`config.mk`:
```
export PLATFORM = ihp-sg13g2
export DESIGN_NAME = alu_resp_unit
export DESIGN_NICKNAME = d
export VERILOG_FILES = /design/src/rtl/alu_pkg.sv /design/src/rtl/alu_core.sv /design/src/rtl/alu_resp_unit.sv
export SDC_FILE = /design/constraint.sdc
export NUM_CORES = 1
export LEC_CHECK = 0
export ABC_AREA = 1
export BUFFER_PORTS_ARGS = -buffer_cell sg13g2_buf_2
export CAP_MARGIN = 15
export CORE_MARGIN = 22
export CORE_UTILIZATION = 35
export CTS_CLUSTER_DIAMETER = 40
export DETAILED_ROUTE_END_ITERATION = 8
export HOLD_SLACK_MARGIN = 0.15
export PLACE_DENSITY = 0.5
export SYNTH_ARGS = -nofsm -noshare
export SYNTH_HDL_FRONTEND = slang
export SYNTH_SLANG_ARGS = --single-unit
export TNS_END_PERCENT = 10
```
`constraint.sdc`:
```
create_clock -name clk -period 2.1 [get_ports clk]
set_input_delay 0.21 -clock clk [delete_from_list [all_inputs] [get_ports clk]]
set_output_delay 0.21 -clock clk [all_outputs]
set_load 0.02 [all_outputs]
```
`src/rtl/alu_pkg.sv`:
```
// Shared opcode encodings, default widths and the response record for the ALU responder.
package alu_pkg;

  localparam int unsigned ALU_WIDTH = 4;
  localparam int unsigned ALU_TAG_W = 3;

  typedef enum logic [2:0] {
    OP_ADD = 3'b000,
    OP_SUB = 3'b001,
    OP_AND = 3'b010,
    OP_OR  = 3'b011,
    OP_XOR = 3'b100,
    OP_NOT = 3'b101,
    OP_SHL = 3'b110,
    OP_SHR = 3'b111
  } alu_op_e;

  typedef struct packed {
    logic [ALU_WIDTH-1:0] result;
    logic                 carr;
    logic                 zero;
    logic [ALU_TAG_W-1:0] tag;
  } alu_rsp_t;

endpackage

```
`src/rtl/alu_core.sv`:
```
// Combinational ALU: result, carry/borrow/shifted-out bit and zero flag for one opcode.
module alu_core
  import alu_pkg::*;
#(
  parameter int unsigned WIDTH = ALU_WIDTH
) (
  input  logic [WIDTH-1:0] a,
  input  logic [WIDTH-1:0] b,
  input  logic [2:0]       op,
  output logic [WIDTH-1:0] result,
  output logic             carr,
  output logic             zero
);

  // b is referenced only in the branches that use it, so unknowns on b
  // cannot leak into NOT/shift results.
  always_comb begin
    result = '0;
    carr   = 1'b0;
    case (alu_op_e'(op))
      OP_ADD:  {carr, result} = {1'b0, a} + {1'b0, b};
      OP_SUB:  {carr, result} = {1'b0, a} - {1'b0, b};
      OP_AND:  result = a & b;
      OP_OR:   result = a | b;
      OP_XOR:  result = a ^ b;
      OP_NOT:  result = ~a;
      OP_SHL:  begin
        result = a << 1;
        carr   = a[WIDTH-1];
      end
      OP_SHR:  begin
        result = a >> 1;
        carr   = a[0];
      end
      default: result = '0;
    endcase
    zero = (result == '0);
  end

endmodule

```
`src/rtl/alu_resp_unit.sv`:
```
// Handshaked ALU responder: request port -> alu_core -> small output FIFO -> response port.
// Optional accumulator operand source enabled by defining ALU_ACC_EN.
module alu_resp_unit
  import alu_pkg::*;
#(
  parameter int unsigned WIDTH = ALU_WIDTH,
  parameter int unsigned TAG_W = 3,
  parameter int unsigned DEPTH = 2,
  parameter int unsigned CNT_W = 8
) (
  input  logic             clk,
  input  logic             rst_n,
  input  logic             req_valid,
  output logic             req_ready,
  input  logic [WIDTH-1:0] req_a,
  input  logic [WIDTH-1:0] req_b,
  input  logic [2:0]       req_op,
  input  logic [TAG_W-1:0] req_tag,
`ifdef ALU_ACC_EN
  input  logic             req_acc,
`endif
  output logic             rsp_valid,
  input  logic             rsp_ready,
  output logic [WIDTH-1:0] rsp_result,
  output logic             rsp_carr,
  output logic             rsp_zero,
  output logic [TAG_W-1:0] rsp_tag,
  output logic [CNT_W-1:0] rsp_count
);

  localparam int unsigned PTR_W = $clog2(DEPTH);
  localparam int unsigned OCC_W = $clog2(DEPTH + 1);

  typedef enum logic [1:0] {OCC_EMPTY, OCC_PARTIAL, OCC_FULL} occ_state_e;

  typedef struct packed {
    logic [WIDTH-1:0] result;
    logic             carr;
    logic             zero;
    logic [TAG_W-1:0] tag;
  } entry_t;

  occ_state_e       state, state_nxt;
  logic [OCC_W-1:0] occ, occ_nxt;
  logic [PTR_W-1:0] wptr, rptr, rptr_nxt;
  entry_t           mem [DEPTH];
  entry_t           head_q, head_nxt, new_entry;
  logic             push, pop, head_is_new;

  logic [WIDTH-1:0] a_eff, core_result;
  logic             core_carr, core_zero;

  assign rsp_valid = (state != OCC_EMPTY);
  assign pop       = rsp_valid & rsp_ready;
  assign req_ready = (state != OCC_FULL) | pop;
  assign push      = req_valid & req_ready;

`ifdef ALU_ACC_EN
  logic [WIDTH-1:0] acc;

  assign a_eff = req_acc ? acc : req_a;

  always_ff @(posedge clk or negedge rst_n) begin
    if (!rst_n)    acc <= '0;
    else if (push) acc <= core_result;
  end
`else
  assign a_eff = req_a;
`endif

  alu_core #(.WIDTH(WIDTH)) u_core (
    .a      (a_eff),
    .b      (req_b),
    .op     (req_op),
    .result (core_result),
    .carr   (core_carr),
    .zero   (core_zero)
  );

  assign new_entry = '{result: core_result, carr: core_carr, zero: core_zero, tag: req_tag};

  always_comb begin
    occ_nxt = occ;
    case ({push, pop})
      2'b10:   occ_nxt = occ + OCC_W'(1);
      2'b01:   occ_nxt = occ - OCC_W'(1);
      default: occ_nxt = occ;
    endcase

    if (occ_nxt == '0)                 state_nxt = OCC_EMPTY;
    else if (occ_nxt == OCC_W'(DEPTH)) state_nxt = OCC_FULL;
    else                               state_nxt = OCC_PARTIAL;

    rptr_nxt = pop ? rptr + PTR_W'(1) : rptr;

    // The head register is refilled one cycle ahead: from the incoming request
    // when it becomes the oldest entry, otherwise from the next stored slot.
    head_is_new = push && ((occ == '0) || (pop && (occ == OCC_W'(1))));
    head_nxt    = head_q;
    if (occ_nxt != '0)
      head_nxt = head_is_new ? new_entry : mem[rptr_nxt];
  end

  always_ff @(posedge clk or negedge rst_n) begin
    if (!rst_n) begin
      state     <= OCC_EMPTY;
      occ       <= '0;
      wptr      <= '0;
      rptr      <= '0;
      head_q    <= '0;
      rsp_count <= '0;
    end else begin
      state  <= state_nxt;
      occ    <= occ_nxt;
      rptr   <= rptr_nxt;
      head_q <= head_nxt;
      if (push) wptr      <= wptr + PTR_W'(1);
      if (pop)  rsp_count <= rsp_count + CNT_W'(1);
    end
  end

  always_ff @(posedge clk) begin
    if (push) mem[wptr] <= new_entry;
  end

  assign rsp_result = head_q.result;
  assign rsp_carr   = head_q.carr;
  assign rsp_zero   = head_q.zero;
  assign rsp_tag    = head_q.tag;

endmodule

```
==> Word level (Yosys, flattened, before mapping) <==
Memory sizes are Yosys's and may differ from the RTL's.
Cells that the tools add are included.
{ "op_classes": {"addsub": 7, "muxes": 9, "n_eq_ne": 12, "n_bitwise": 7, "n_reduce_logical": 9} }
{ "ops": {"columns": ["op", "n"], "rows": [
  ["case mux 4 bit (8 select lines)", 1],
  ["== test 3 bit (second input constant)", 4],
  ["2-to-1 mux 9 bit", 1],
  ["adder 8 x 1 -> 8 bit (second input constant)", 1],
  ["== test 3 x 2 -> 1 bit (second input constant)", 2],
  ["adder 4 x 4 -> 5 bit", 1],
  ["subtractor 4 x 4 -> 5 bit", 1],
  ["AND 4 bit", 1],
  ["== test 2 x 1 -> 1 bit (second input constant)", 2],
  ["== test 2 bit (second input constant)", 2],
  ["zero test 2 bit", 2],
  ["zero test 4 bit", 1],
  ["2-to-1 mux 2 bit", 2],
  ["NOT 4 bit", 1],
  ["OR 4 bit", 1],
  ["case mux 1 bit (4 select lines)", 1],
  ["case mux 2 bit (2 select lines)", 1],
  ["nonzero test 2 bit", 2],
  ["XOR 4 bit", 1],
  ["== test 3 x 1 -> 1 bit (second input constant)", 1],
  ["zero test 3 bit", 1],
  ["2-to-1 mux 1 bit", 3],
  ["adder 1 bit (second input constant)", 2],
  ["adder 2 x 1 -> 2 bit (second input constant)", 1],
  ["6 further kinds", 8]
]} }
{ "word_totals": {"register_bits": 23, "ramBits": 18, "memories": 1, "output_inout_bits": 19} }
{ "mem_list": {"columns": ["name", "depth", "word_bits", "rd", "rd_ports_with_merged_regs", "write_ports", "line", "rtl"], "rows": [
  ["mem", 2, 9, 1, 0, 1, "alu_resp_unit.sv:46", "entry_t mem [DEPTH];"]
]} }

==> Depth between registers and ports, before layout <==
Gate-level depths: netlist of run 1.
{ "logic_depth": {"depth_word": 9, "depth_mapped": 13, "mapped_depth_nobuf": 13} }

==> Modules after synthesis <==
From an unflattened synthesis of run 1, not the netlist that was laid out.
{ "unflattened": {"cells_unflattened": 351, "hier_area_um2": 4581.4} }
{ "by_module_without_submodules": {"columns": ["mod", "area_each_um2", "instances", "cells_each"], "rows": [
  ["alu_resp_unit", 3525.4, 1, 227],
  ["alu_core", 1056.0, 1, 124]
]} }

==> Worst setup path after synthesis of run 1 <==
Ideal clock, no wire load.
{ "synth_path": {"kind": "flip-flop to flip-flop", "start": "register state[0]", "end": "register rsp_count[7]", "arrival_ps": 1056, "synth_period_minus_slack_ps": 1181, "n_path_buf": 0, "setup_slack_ps": 919, "path_stages_with_launch": 12, "cell_sequence": "dfrbpq_1 inv_2 nand2_2 nand2_2 nor2b_2 nand2_1 nor2b_2 nand2_1 nor2b_1 and2_1 nand2_1 xnor2_1"} }
{ "synth_via": {"elab_chain_len": 2} }
{ "synth_rtl": {"columns": ["element", "line", "rtl"], "rows": [
  ["start: declaration", "alu_resp_unit.sv:43", "occ_state_e state, state_nxt;"],
  ["start signal: assignment", "alu_resp_unit.sv:113", "state <= state_nxt;"],
  ["nonzero test 2 bit", "alu_resp_unit.sv:53", "assign rsp_valid = (state != OCC_EMPTY);"],
  ["via rsp_valid", "alu_resp_unit.sv:22", "output logic rsp_valid,"],
  ["AND 1 bit", "alu_resp_unit.sv:54", "assign pop = rsp_valid & rsp_ready;"],
  ["end signal: assignment", "alu_resp_unit.sv:118", "if (pop) rsp_count <= rsp_count + CNT_W'(1);"],
  ["end: declaration", "alu_resp_unit.sv:28", "output logic [CNT_W-1:0] rsp_count"]
]} }
The timed path passes the listed nets, and every way through them passes these cells.
A chain may end at the register's enable or synchronous reset.

==> Worst setup path in the final report of run 1 <==
{ "layout_path": {"start": "register state[0]", "end": "register head_q (netlist bit rsp_tag[0])"} }
{ "layout_via": {"elab_chain_len": 7} }
{ "layout_rtl": {"columns": ["element", "line", "rtl"], "rows": [
  ["nonzero test 2 bit", "alu_resp_unit.sv:53", null],
  ["AND 1 bit", "alu_resp_unit.sv:54", null],
  ["OR 1 bit", "alu_resp_unit.sv:55", "assign req_ready = (state != OCC_FULL) | pop;"],
  ["AND 1 bit", "alu_resp_unit.sv:56", "assign push = req_valid & req_ready;"],
  ["== test 2 x 1 -> 1 bit or == test 2 bit (tied branches)", "alu_resp_unit.sv:84", "case ({push, pop})"],
  ["case mux 2 bit (2 select lines)", "alu_resp_unit.sv:84", null],
  ["nonzero test 2 bit", "alu_resp_unit.sv:100", "if (occ_nxt != '0)"],
  ["end signal: assignment", "alu_resp_unit.sv:116", "head_q <= head_nxt;"],
  ["end: declaration", "alu_resp_unit.sv:47", "entry_t head_q, head_nxt, new_entry;"]
]} }
Several ways; a longest one is shown, not always the timed one.

==> summary.md, run 1 <==
| Metric | Value |
|---|---|
| Antenna diode instance count | 0 |
| Number of placement rows | 28 |
| Cell mode on critical path | sg13g2_nand2_2 |
| Leakage | around 0.43 µW |
| Final worst-path setup slack | 0.750 ns |
| Area of the mapped netlist | around 0.0042 mm² |
| WL/cell | ~20 µm |
| Cell types with the highest counts after synthesis | sg13g2_nand2_1, sg13g2_nor2_1, sg13g2_dfrbpq_1, sg13g2_inv_1, sg13g2_o21ai_1 |
| Setup_tns | 0 ns |
| Max FO, Critical Path | 7 |
| Element type at the critical path start | register |
| Fraction of layout instances using a drive strength above 1 | ~16% |
| Tapcell Cnt | 0 |
| Reg-to-reg startpoint | state[0]$_DFF_PN0_ |
| Utilization of the core after routing | around two fifths |
| Post-synthesis register bit count | 40 |
| Total number of cells along the worst setup path | 11 |
| Setup slack of the most critical reg-to-reg path | 0.75 ns |
| Antenna violations before repair | 0 |
| Max-fanout violation count | 0 |
| Final Hold Vio Count | 0 |
| Max-Slew Margin vs Limit | between 80% and 90% |
| Post-DP Area | between 0.004 and 0.005 mm² |
| Hold Crit Class | in -> reg |
| Minimum clock period after layout | ~1.3 ns |
| Avg Inst Size Synth | roughly 14 µm² |
| Count of maximum capacitance violations | 0 |
| Setup violation total in the final timing report | 0 |
| Cell internal power dissipation | around 2100 µW |
| Sum of overflow across all layers after global routing | 0 |
| Floorplan core area | between 0.01 and 0.015 mm² |
| Most repeated cell in the gate-level netlist after synthesis | sg13g2_nand2_1 |
| Post-DP HPWL | between 6 and 7 mm |
| Max Clock Skew | 0.00333 ns |
| First-pass detailed-route iteration total | 4 |
| Number of input and output port buffers inserted | 36 |
| Pin slew with the least headroom to its limit | 0.265 ns |
| Most used DFF post-synth | sg13g2_dfrbpq_1 |
| Clock Pin Slew Worst Setup and Hold Paths | about 0.04 ns |
| Timing endpoint of the critical path | rsp_tag[0]$_DFFE_PN0P_ |
| Cell with the biggest individual delay on the critical path | sg13g2_dfrbpq_1 |
| Worst stage delay on the critical path | 0.23 ns |
| Final Cycle Share | between 60% and 70% |
| Critical Path AT | about 1.5 ns |
| # Post-CTS Setup Buffers | 0 |
| Path depth of the worst reg2reg path | 11 |
| DR DRC count | 0 |
| I/O pin total | 37 |
| Insertion delay of the later-clocked pin in the worst-skew pair | roughly 0.23 ns |
| Via count of the first global-routing pass | about 2000 |
| Power share of the sequential group | a little under three fifths |
| Final GP Congestion | about 0.5 |
| Number of warnings issued by yosys | 1 |
| Die Span X | between 150 and 200 µm |
| Start point of the critical path | state[0]$_DFF_PN0_ |
| TritonCTS clock tree | built |
| H-tree depth | 3 |
| Critical path, cell by cell | inv_2 > nand2_2 > nand2_2 > inv_2 > nand2b_2 > o21ai_1 > xnor2_1 > nand2_2 > buf_1 > nor2_1 > a21oi_1 |
| Critical path data required time | ~2.2 ns |
| Effective utilization at floorplan | about 36% |
| Clock buffer depth | 2 |
| Cell area power density | roughly 620 mW/mm² |
| Number of vias after detailed routing | 1971 |
| Area growth, synth to finish | 14.8% |
| Total track usage | under 10% |
| Root buf cell | sg13g2_buf_4 |
| Length of routed Metal4 wiring | 34 µm |
| Metal2 wire length | between 3 and 4 mm |
| Part of the Yosys area used for sequential elements | between 40 and 50% |
| Final nets | roughly 400 |
| Hold Worst Slack | about 0.18 ns |
| Metal3 WL | ~3.5 mm |
| Count of clock tree sinks | 40 |
| Pin count of the biggest net entering global routing | 9 |
| Worst setup slack after placement | roughly 0.64 ns |
| CTS Buf Count | 9 |
| Outcome | completed |
| Routed via count divided by cell count | roughly 5.3 |
| Total wirelength of the detailed-routed design | roughly 7.4 mm |
| Worst path bufs/invs | 3 |
| Power share of the clock group | a little over a tenth |
| Unrepaired setup endpoints after global routing | no |
| Post-route cell area | between 0.004 and 0.005 mm² |
| Number of buffers inserted for hold repair after clock tree synthesis | 0 |
| Max Transition Viols Final | 0 |
| Fraction of synthesized cell area taken by the top area cell type | 47.2% |
| Cts repair resizes | 0 |
| Height of the die | about 150 µm |
| Count of routing violations after the opening detailed-route iteration | 86 |
| Kind of cell adding the most delay to the critical path | simple AND/OR/NAND/NOR gates |
| Highest achievable clock rate | 741 MHz |
| Net Sw Power | around 860 µW |
| Global-route wire length before repair | around 12 mm |
| Die Outline Area | between 0.02 and 0.025 mm² |
| Largest area contributor in the synthesized netlist | sg13g2_dfrbpq_1 |
| Worst reg2reg path endpoint | rsp_tag[0]$_DFFE_PN0P_ |
| Proportion of power drawn by combinational gates | between 30% and 40% |
| Sw Share | 29.2% |
| Count of nets left with antenna violations after detail routing | 0 |
| Kind of capture point of the worst setup path | register |
| Synth cell types | 25 |
| Cells after synthesis | about 300 |
| Most area-consuming cells after synthesis | sg13g2_dfrbpq_1, sg13g2_nand2_1, sg13g2_nor2_1, sg13g2_o21ai_1, sg13g2_a21oi_1 |
| Kind of critical path | reg -> reg |
| Max VDD drop | 0.00445 V |
layout by cell type (no fill, tap or decap):
master           instances
sg13g2_nand2b_2          1
sg13g2_nor2_1           45
sg13g2_xor2_1            5
sg13g2_nand2b_1          9
sg13g2_inv_1            35
sg13g2_nor2b_2           2
sg13g2_o21ai_1          25
sg13g2_nand3_1          21
sg13g2_tiehi            18
sg13g2_nand2_1          55
sg13g2_and2_1            2
sg13g2_xnor2_1          10
sg13g2_a22oi_1           2
sg13g2_inv_2             5
sg13g2_buf_4             9
sg13g2_a21oi_1          24
sg13g2_nand2_2           4
sg13g2_nand3b_1          1
sg13g2_nor3_2            1
sg13g2_buf_1            12
sg13g2_nor2b_1           4
sg13g2_dfrbpq_1         40
sg13g2_buf_2            36
sg13g2_nor3_1            6
metrics by stage:
step,power (µW),instances
after global routing,3170,372
after detailed placement,2670,363
final,2950,372
after floorplan,2350,319
after CTS,3000,372
after global placement,2660,363
per-layer routing:
metal   GRT usage [%]  part of all wire, %  up-vias
Metal2           11.2                   52      856
Metal5              0                    0        -
Metal1              -                    -     1109
Metal3           7.67                   47        6
Metal4              0                 0.46        0
cell families after synthesis:
logic type	Yosys count	synth area share [%]
flip-flops	40	47.2
other	1	0.175
AO/OA/AOI/OAI	51	11.2
XOR/XNOR	15	5.24
AND/OR/NAND/NOR	151	29.4
buffers and inverters	44	6.77
tightest hold or removal path: stages:
cell and delay [ns]:
sg13g2_buf_2 0.06, sg13g2_inv_1 0.05, sg13g2_a21oi_1 0.05
area by class of cell:
class | count | area, µm²
clock buffers | 9 | 131
inverters | 40 | 227
tie cells | 18 | 131
repair buffers | 48 | 414
flip-flops and latches | 40 | 1960
fillers | 761 | 6720
multi-input cells | 217 | 1900
registers in the layout, indices dropped and copies added (netlist names):
name        cells
mem            18
occ             1
rptr            1
rsp_carr        1
rsp_count       8
rsp_result      4
rsp_tag         3
rsp_zero        1
state           2
wptr            1
worst min-delay path by stage:
stage / to / start / cells after the start / slack (ns)
2_1_floorplan: mem[1][0]$_DFFE_PP_ / mem[1][0]$_DFFE_PP_ / 2 / 0.27
3_3_place_gp: rsp_count[7]$_DFFE_PN0P_ / rsp_count[7]$_DFFE_PN0P_ / 1 / 0.27
3_5_place_dp: rsp_count[7]$_DFFE_PN0P_ / rsp_count[7]$_DFFE_PN0P_ / 1 / 0.27
4_1_cts: mem[0][1]$_DFFE_PP_ / req_tag[1] / 3 / 0.16
5_1_grt: mem[0][1]$_DFFE_PP_ / req_tag[1] / 3 / 0.16
6_report: mem[0][1]$_DFFE_PP_ / req_tag[1] / 3 / 0.18
power by group through the flow:
stage	registers, µW	logic [µW]	clock network [µW]
floorplan	1730	620	0
detailed placement	1680	996	0
global route	1690	1100	371
global placement	1680	984	0
finish	1660	968	320
CTS	1670	991	337
Power figures use the tool's default switching activity.
==> run 2: changes to the inputs <==
Clock period 2.1 ns to 1.25 ns, I/O delays scaled along.
==> summary.md, run 2 (synthesis gave the netlist of run 1 again) <==
| Metric | Value |
|---|---|
| Area of the multi-input gates | 0.00191 mm² (was 0.00190 mm²) |
| I/O pin total | 37 (unchanged) |
| WL/cell | 19.5 µm (was 19.9 µm) |
| Power share of the clock group | 10.5% (was 10.9%) |
| Max VDD drop | 0.00923 V (was 0.00445 V) |
| TritonCTS clock tree | built (unchanged) |
| Utilization of the core after routing | 43.7% (was 41.5%) |
| Number of input and output port buffers inserted | 36 (unchanged) |
| Clock Pin Slew Worst Setup and Hold Paths | 0.04 ns (about the same) |
| Power share of the sequential group | 53.6% (was 56.3%) |
| Max-Slew Margin vs Limit | 88.1% (was 89.4%) |
| Cell area power density | 1040 mW/mm² (was 619 mW/mm²) |
| Max Transition Viols Final | 0 (unchanged) |
| Number of placement rows | 28 (unchanged) |
| Total wirelength of the detailed-routed design | 7.67 mm (was 7.42 mm) |
| Final Hold Vio Count | 0 (unchanged) |
| Outcome | completed (unchanged) |
| Most frequent standard cell in the layout excluding fill and tap cells | sg13g2_nand2_1 (unchanged) |
| Pin count of the biggest net entering global routing | 9 (unchanged) |
| First-pass detailed-route iteration total | 4 (unchanged) |
| Max FO, Critical Path | 5 (was 7) |
| Count of clock tree sinks | 40 (unchanged) |
| Net Sw Power | 1540 µW (was 862 µW) |
| H-tree depth | 3 (unchanged) |
| Clock buffer depth | 2 (unchanged) |
| Height of the die | 153 µm (unchanged) |
| Proportion of power drawn by combinational gates | 35.9% (was 32.8%) |
| Final nets | 413 (was 392) |
| Total track usage | 4.77% (was 4.62%) |
| Setup violation total in the final timing report | 0 (unchanged) |
| Sw Share | 29.4% (was 29.2%) |
| Overall power | 5220 µW (was 2950 µW) |
| Cell internal power dissipation | 3690 µW (was 2090 µW) |
| Routed via count divided by cell count | 5.16 (was 5.30) |
| Tapcell Cnt | 0 (unchanged) |
| Register ranked first by flip-flop count | mem (unchanged) |
| Sum of overflow across all layers after global routing | 0 (unchanged) |
| Effective utilization at floorplan | 36.2% (unchanged) |
| Die Outline Area | 0.0234 mm² (unchanged) |
| Highest achievable clock rate | 861 MHz (was 741 MHz) |
| Commonest non-fill, non-tap cells in the layout | sg13g2_nand2_1, sg13g2_nor2_1, sg13g2_buf_2, sg13g2_dfrbpq_1, sg13g2_inv_1 (was sg13g2_nand2_1, sg13g2_nor2_1, sg13g2_dfrbpq_1) |
| Insertion delay of the later-clocked pin in the worst-skew pair | 0.23 ns (about the same) |
| Post-DP Area | 0.00473 mm² (was 0.00463 mm²) |
| Critical path data required time | 1.36 ns (was 2.21 ns) |
| Count of routing violations after the opening detailed-route iteration | 68 (was 86) |
| CTS Buf Count | 9 (unchanged) |
| DR DRC count | 0 (unchanged) |
| Fraction of layout instances using a drive strength above 1 | 17.3% (was 15.6%) |
| Number of filler cells placed in the layout | 771 (was 761) |
| Storage element area | 0.00196 mm² (about the same) |
| Antenna diode instance count | 0 (unchanged) |
| Post-route cell area | 0.00502 mm² (was 0.00476 mm²) |
| Count of maximum capacitance violations | 0 (unchanged) |
| Number of vias after detailed routing | 2029 (was 1971) |
| Unrepaired setup endpoints after global routing | yes (was no) |
| Antenna violations before repair | 0 (unchanged) |
| Die Span X | 153 µm (unchanged) |
| Area growth, synth to finish | 20.9% (was 14.8%) |
| Hold Crit Class | in -> reg (unchanged) |
| Kind of critical path | reg -> reg (unchanged) |
| Pin slew with the least headroom to its limit | 0.298 ns (was 0.265 ns) |
| Max-fanout violation count | 0 (unchanged) |
| Final GP Congestion | 0.509 (was 0.505) |
| Floorplan core area | 0.0115 mm² (unchanged) |
| Number of flip-flops under the largest register name | 18 (unchanged) |
| Final Cycle Share | 93.0% (was 64.3%) |
| Critical Path AT | 1.27 ns (was 1.46 ns) |
| Minimum clock period after layout | 1.16 ns (was 1.35 ns) |
| Element type at the critical path start | register (unchanged) |
| Max Clock Skew | 0.00518 ns (was 0.00333 ns) |
| Post-DP HPWL | 6.26 mm (was 6.01 mm) |
| Count of nets left with antenna violations after detail routing | 0 (unchanged) |
| Leakage | 0.415 µW (was 0.432 µW) |
| Via count of the first global-routing pass | 2177 (was 2042) |
| Kind of capture point of the worst setup path | register (unchanged) |
| Global-route wire length before repair | 12.7 mm (was 12.1 mm) |
| Root buf cell | sg13g2_buf_4 (unchanged) |
run 2: cell type report:
cell class,count,share of cell area (%)
clock buffer,9,2.60
inverter,40,4.63
multi-input combinational,217,38.1
sequential,40,39.1
tie,18,2.60
timing repair buffer,69,12.9
run 2: through the flow:
step | hold WS, ns | TNS [ns] | instances | setup WS [ns]
2_1_floorplan | 0.222 | 0 | 319 | 0.0695
3_3_place_gp | 0.271 | -0.00758 | 373 | -0.00758
3_5_place_dp | 0.279 | -0.0152 | 373 | -0.0152
4_1_cts | 0.192 | 0 | 387 | 0.0487
5_1_grt | 0.205 | -0.0391 | 393 | -0.0141
6_report | 0.199 | 0 | 393 | 0.0880
run 2: power by group through the flow:
stage	sequential, µW	clock (µW)	combinational [µW]
after detailed placement	2810	0	1790
after global routing	2860	619	2120
after global placement	2810	0	1760
after floorplan	2910	0	1040
after CTS	2800	565	1800
final	2800	547	1880
run 2: worst paths after layout:
| kind | start | endpoint | slack [ns] | cells after the start |
|---|---|---|---|---|
| worst max-delay path | state[0]$_DFF_PN0_ | rsp_tag[0]$_DFFE_PN0P_ | 0.09 | 11 |
| max in group asynchronous | rst_n | rsp_carr$_DFFE_PN0P_ | 0.44 | 3 |
| min in group asynchronous | rst_n | rsp_count[3]$_DFFE_PN0P_ | 0.50 | 2 |
| worst min-delay path | rsp_ready | rsp_count[0]$_DFFE_PN0P_ | 0.20 | 4 |
| worst min register to register | rsp_count[1]$_DFFE_PN0P_ | rsp_count[1]$_DFFE_PN0P_ | 0.29 | 1 |
| worst max register to register | state[0]$_DFF_PN0_ | rsp_tag[0]$_DFFE_PN0P_ | 0.09 | 11 |
run 2: per-layer routing:
layer   routed length [µm]  global-route usage, %  vias to the layer above
Metal5                   0                      0                        -
Metal4                  61                      0                        0
Metal3                3670                   8.44                       17
Metal2                3940                   10.9                      856
Metal1                   -                      -                     1156
run 2: what timing repair did:
action | 4_1_cts | 5_1_grt
setup endpoints to repair | 0 | 10
endpoints found under the hold margin | 15 | 0
hold buffers | 5 | 0
setup buffers | 0 | 6
resized for setup | 0 | 9
run 2: worst max-delay path, cell delays in order, from the launching register on:
cell             delay, ns
sg13g2_dfrbpq_2       0.19
sg13g2_inv_2          0.03
sg13g2_nand2_2        0.03
sg13g2_nand2_2        0.07
sg13g2_inv_2          0.05
sg13g2_nand2b_2       0.05
sg13g2_o21ai_1        0.12
sg13g2_xnor2_1        0.14
sg13g2_nand2_2        0.14
sg13g2_buf_1          0.12
sg13g2_nor2_1         0.06
sg13g2_a21oi_1        0.03
==> run 3: changes to the inputs <==
Clock period 1.25 ns to 1.5 ns, I/O delays scaled along.
==> summary.md, run 3 (synthesis gave the netlist of run 1 again) <==
| Metric | Value |
|---|---|
| Outcome | completed (unchanged) |
| I/O pin total | 37 (unchanged) |
| Cell with the biggest individual delay on the critical path | sg13g2_dlygate4sd3_1 (was sg13g2_dfrbpq_2) |
| Tapcell Cnt | 0 (unchanged) |
| Max Transition Viols Final | 0 (unchanged) |
| Kind of capture point of the worst setup path | register (unchanged) |
| Grt Metal4 use | 0% (unchanged) |
| Count of clock tree sinks | 40 (unchanged) |
| Critical path, cell by cell | dlygate4sd3_1 > buf_2 > nand2_2 > inv_2 > nand2b_2 > o21ai_1 > xnor2_1 > nand2_2 > buf_2 > nor2_1 > a21oi_1 (was inv_2 > nand2_2 > nand2_2 > inv_2 > nand2b_2 > o21ai_1 > xnor2_1 > nand2_2 > buf_1 > nor2_1 > a21oi_1) |
| Antenna violations before repair | 0 (unchanged) |
| Max Clock Skew | 0.00374 ns (was 0.00518 ns) |
| Clock buffer depth | 2 (unchanged) |
| Max FO, Critical Path | 8 (was 5) |
| Sw Share | 29.3% (was 29.4%) |
| Worst path bufs/invs | 4 (was 3) |
| Power share of the sequential group | 55.7% (was 53.6%) |
| Final nets | 397 (was 413) |
| Cell internal power dissipation | 2960 µW (was 3690 µW) |
| Leakage | 0.429 µW (was 0.415 µW) |
| Power share of the clock group | 10.7% (was 10.5%) |
| Clock Pin Slew Worst Setup and Hold Paths | 0.04 ns (about the same) |
| Pin slew with the least headroom to its limit | 0.287 ns (was 0.298 ns) |
| Critical Path AT | 1.48 ns (was 1.27 ns) |
| Start point of the critical path | rsp_ready (was state[0]$_DFF_PN0_) |
| Total wirelength of the detailed-routed design | 7.52 mm (was 7.67 mm) |
| Max-fanout violation count | 0 (unchanged) |
| Reg-to-reg startpoint | state[0]$_DFF_PN0_ (unchanged) |
| Post-route cell area | 0.00486 mm² (was 0.00502 mm²) |
| Count of maximum capacitance violations | 0 (unchanged) |
| Worst setup slack after placement | 0.122 ns (was -0.0152 ns) |
| Setup_tns | 0 ns (unchanged) |
| Register ranked first by flip-flop count | mem (unchanged) |
| Most frequent standard cell in the layout excluding fill and tap cells | sg13g2_nand2_1 (unchanged) |
| Global route hottest layer | Metal2 (unchanged) |
| TritonCTS clock tree | built (unchanged) |
| Number of placement rows | 28 (unchanged) |
| Routed via count divided by cell count | 5.43 (was 5.16) |
| Floorplan core area | 0.0115 mm² (unchanged) |
| Unrepaired setup endpoints after global routing | no (was yes) |
| Pin count of the biggest net entering global routing | 9 (unchanged) |
| Element type at the critical path start | input port (was register) |
| Global routing usage on Metal2 | 11.1% (was 10.9%) |
| Insertion delay of the later-clocked pin in the worst-skew pair | 0.22 ns (was 0.23 ns) |
| Final Hold Vio Count | 0 (unchanged) |
| Area growth, synth to finish | 17.0% (was 20.9%) |
| Highest achievable clock rate | approximately 730 MHz |
| Commonest non-fill, non-tap cells in the layout | sg13g2_nand2_1, sg13g2_nor2_1, sg13g2_dfrbpq_1 (was sg13g2_nand2_1, sg13g2_nor2_1, sg13g2_buf_2, sg13g2_dfrbpq_1, sg13g2_inv_1) |
| First-pass detailed-route iteration total | 4 (unchanged) |
| Kind of critical path | in -> reg (was reg -> reg) |
| DR DRC count | 0 (unchanged) |
| Sum of overflow across all layers after global routing | 0 (unchanged) |
| Net Sw Power | 1220 µW (was 1540 µW) |
| Post-DP Area | 0.00466 mm² (was 0.00473 mm²) |
| Max-Slew Margin vs Limit | 88.5% (was 88.1%) |
| Root buf cell | sg13g2_buf_4 (unchanged) |
| Max VDD drop | 0.00835 V (was 0.00923 V) |
| # Post-CTS Setup Buffers | 0 (unchanged) |
| CTS Buf Count | 9 (unchanged) |
| Proportion of power drawn by combinational gates | 33.6% (was 35.9%) |
| Critical path data required time | 1.60 ns (was 1.36 ns) |
| Via count of the first global-routing pass | 2185 (was 2177) |
| Final Cycle Share | approximately nine tenths |
| Metal3 track utilization from global routing | 8.22% (was 8.44%) |
| Effective utilization at floorplan | 36.2% (unchanged) |
| Global-route wire length before repair | 12.6 mm (was 12.7 mm) |
| Number of input and output port buffers inserted | 36 (unchanged) |
| Minimum clock period after layout | around 1.4 ns |
| Die Span X | 153 µm (unchanged) |
| Origin of the worst min-delay path | req_valid (was rsp_ready) |
| Worst stage delay on the critical path | 0.35 ns (was 0.19 ns) |
| WL/cell | 19.9 µm (was 19.5 µm) |
| Cell area power density | 862 mW/mm² (was 1040 mW/mm²) |
| Hold Crit Class | in -> reg (unchanged) |
| Final worst-path setup slack | 0.127 ns (was 0.0880 ns) |
| Number of vias after detailed routing | 2047 (was 2029) |
| Fraction of layout instances using a drive strength above 1 | 15.9% (was 17.3%) |
| Kind of cell adding the most delay to the critical path | buffers and inverters (was simple AND/OR/NAND/NOR gates) |
| H-tree depth | 3 (unchanged) |
| Number of flip-flops under the largest register name | 18 (unchanged) |
| Antenna diode instance count | 0 (unchanged) |
| Die Outline Area | 0.0234 mm² (unchanged) |
| Total track usage | 4.75% (was 4.77%) |
| Count of routing violations after the opening detailed-route iteration | 59 (was 68) |
| Count of nets left with antenna violations after detail routing | 0 (unchanged) |
| Final GP Congestion | 0.507 (was 0.509) |
| Setup violation total in the final timing report | 0 (unchanged) |
| Height of the die | 153 µm (unchanged) |
| Post-DP HPWL | 6.04 mm (was 6.26 mm) |
[run 3: area by class of cell]
type | instances | area, µm²
multi-input combinational | 217 | 1900
fill | 740 | 6630
clock buffer | 9 | 131
sequential | 40 | 1960
timing repair buffer | 53 | 504
tie | 18 | 131
inverter | 40 | 227
[run 3: path summary, 6_finish.rpt]
| kind | endpoint | slack, ns | cells past startpoint |
|---|---|---|---|
| max in group asynchronous | rptr$_DFF_PN0_ | 1.03 | 2 |
| min | wptr$_DFFE_PN0P_ | 0.17 | 3 |
| min in group asynchronous | rsp_count[4]$_DFFE_PN0P_ | 0.18 | 1 |
| min reg2reg | rsp_count[7]$_DFFE_PN0P_ | 0.28 | 1 |
| max reg2reg | rsp_tag[2]$_DFFE_PN0P_ | 0.17 | 11 |
| max | rsp_tag[2]$_DFFE_PN0P_ | 0.13 | 11 |
[run 3: timing repair]
action,CTS,global route
hold endpoints to repair,7,0
gates resized for setup,0,1
hold buffers,4,0
endpoints found under the setup margin,0,4
[run 3: power by group through the flow]
stage / logic (µW) / clock network [µW] / registers (µW)
finish: 1410 / 447 / 2330
global route: 1610 / 516 / 2380
CTS: 1440 / 470 / 2340
detailed placement: 1430 / 0 / 2350
global placement: 1420 / 0 / 2350
floorplan: 868 / 0 / 2420
[run 3: tightest hold or removal path, cell delays in order]
cell and delay, ns:
sg13g2_buf_2 0.07, sg13g2_nand2_2 0.07, sg13g2_xnor2_1 0.06
[run 3: stage by stage]
stage          total power, µW  cells  hold WS [ns]  util, %
2_1_floorplan             3290    319         0.247        -
3_3_place_gp              3770    364         0.271     40.6
3_5_place_dp              3780    364         0.277     40.6
4_1_cts                   4250    377         0.158     42.3
5_1_grt                   4500    377         0.151     42.3
6_report                  4180    377         0.166     42.3
[run 3: per-layer routing]
metal	vias up	routed length, µm	share of wire [%]
Metal4	0	55	0.73
Metal1	1123	-	-
Metal3	9	3620	48
Metal2	915	3850	51
Metal5	-	0	0
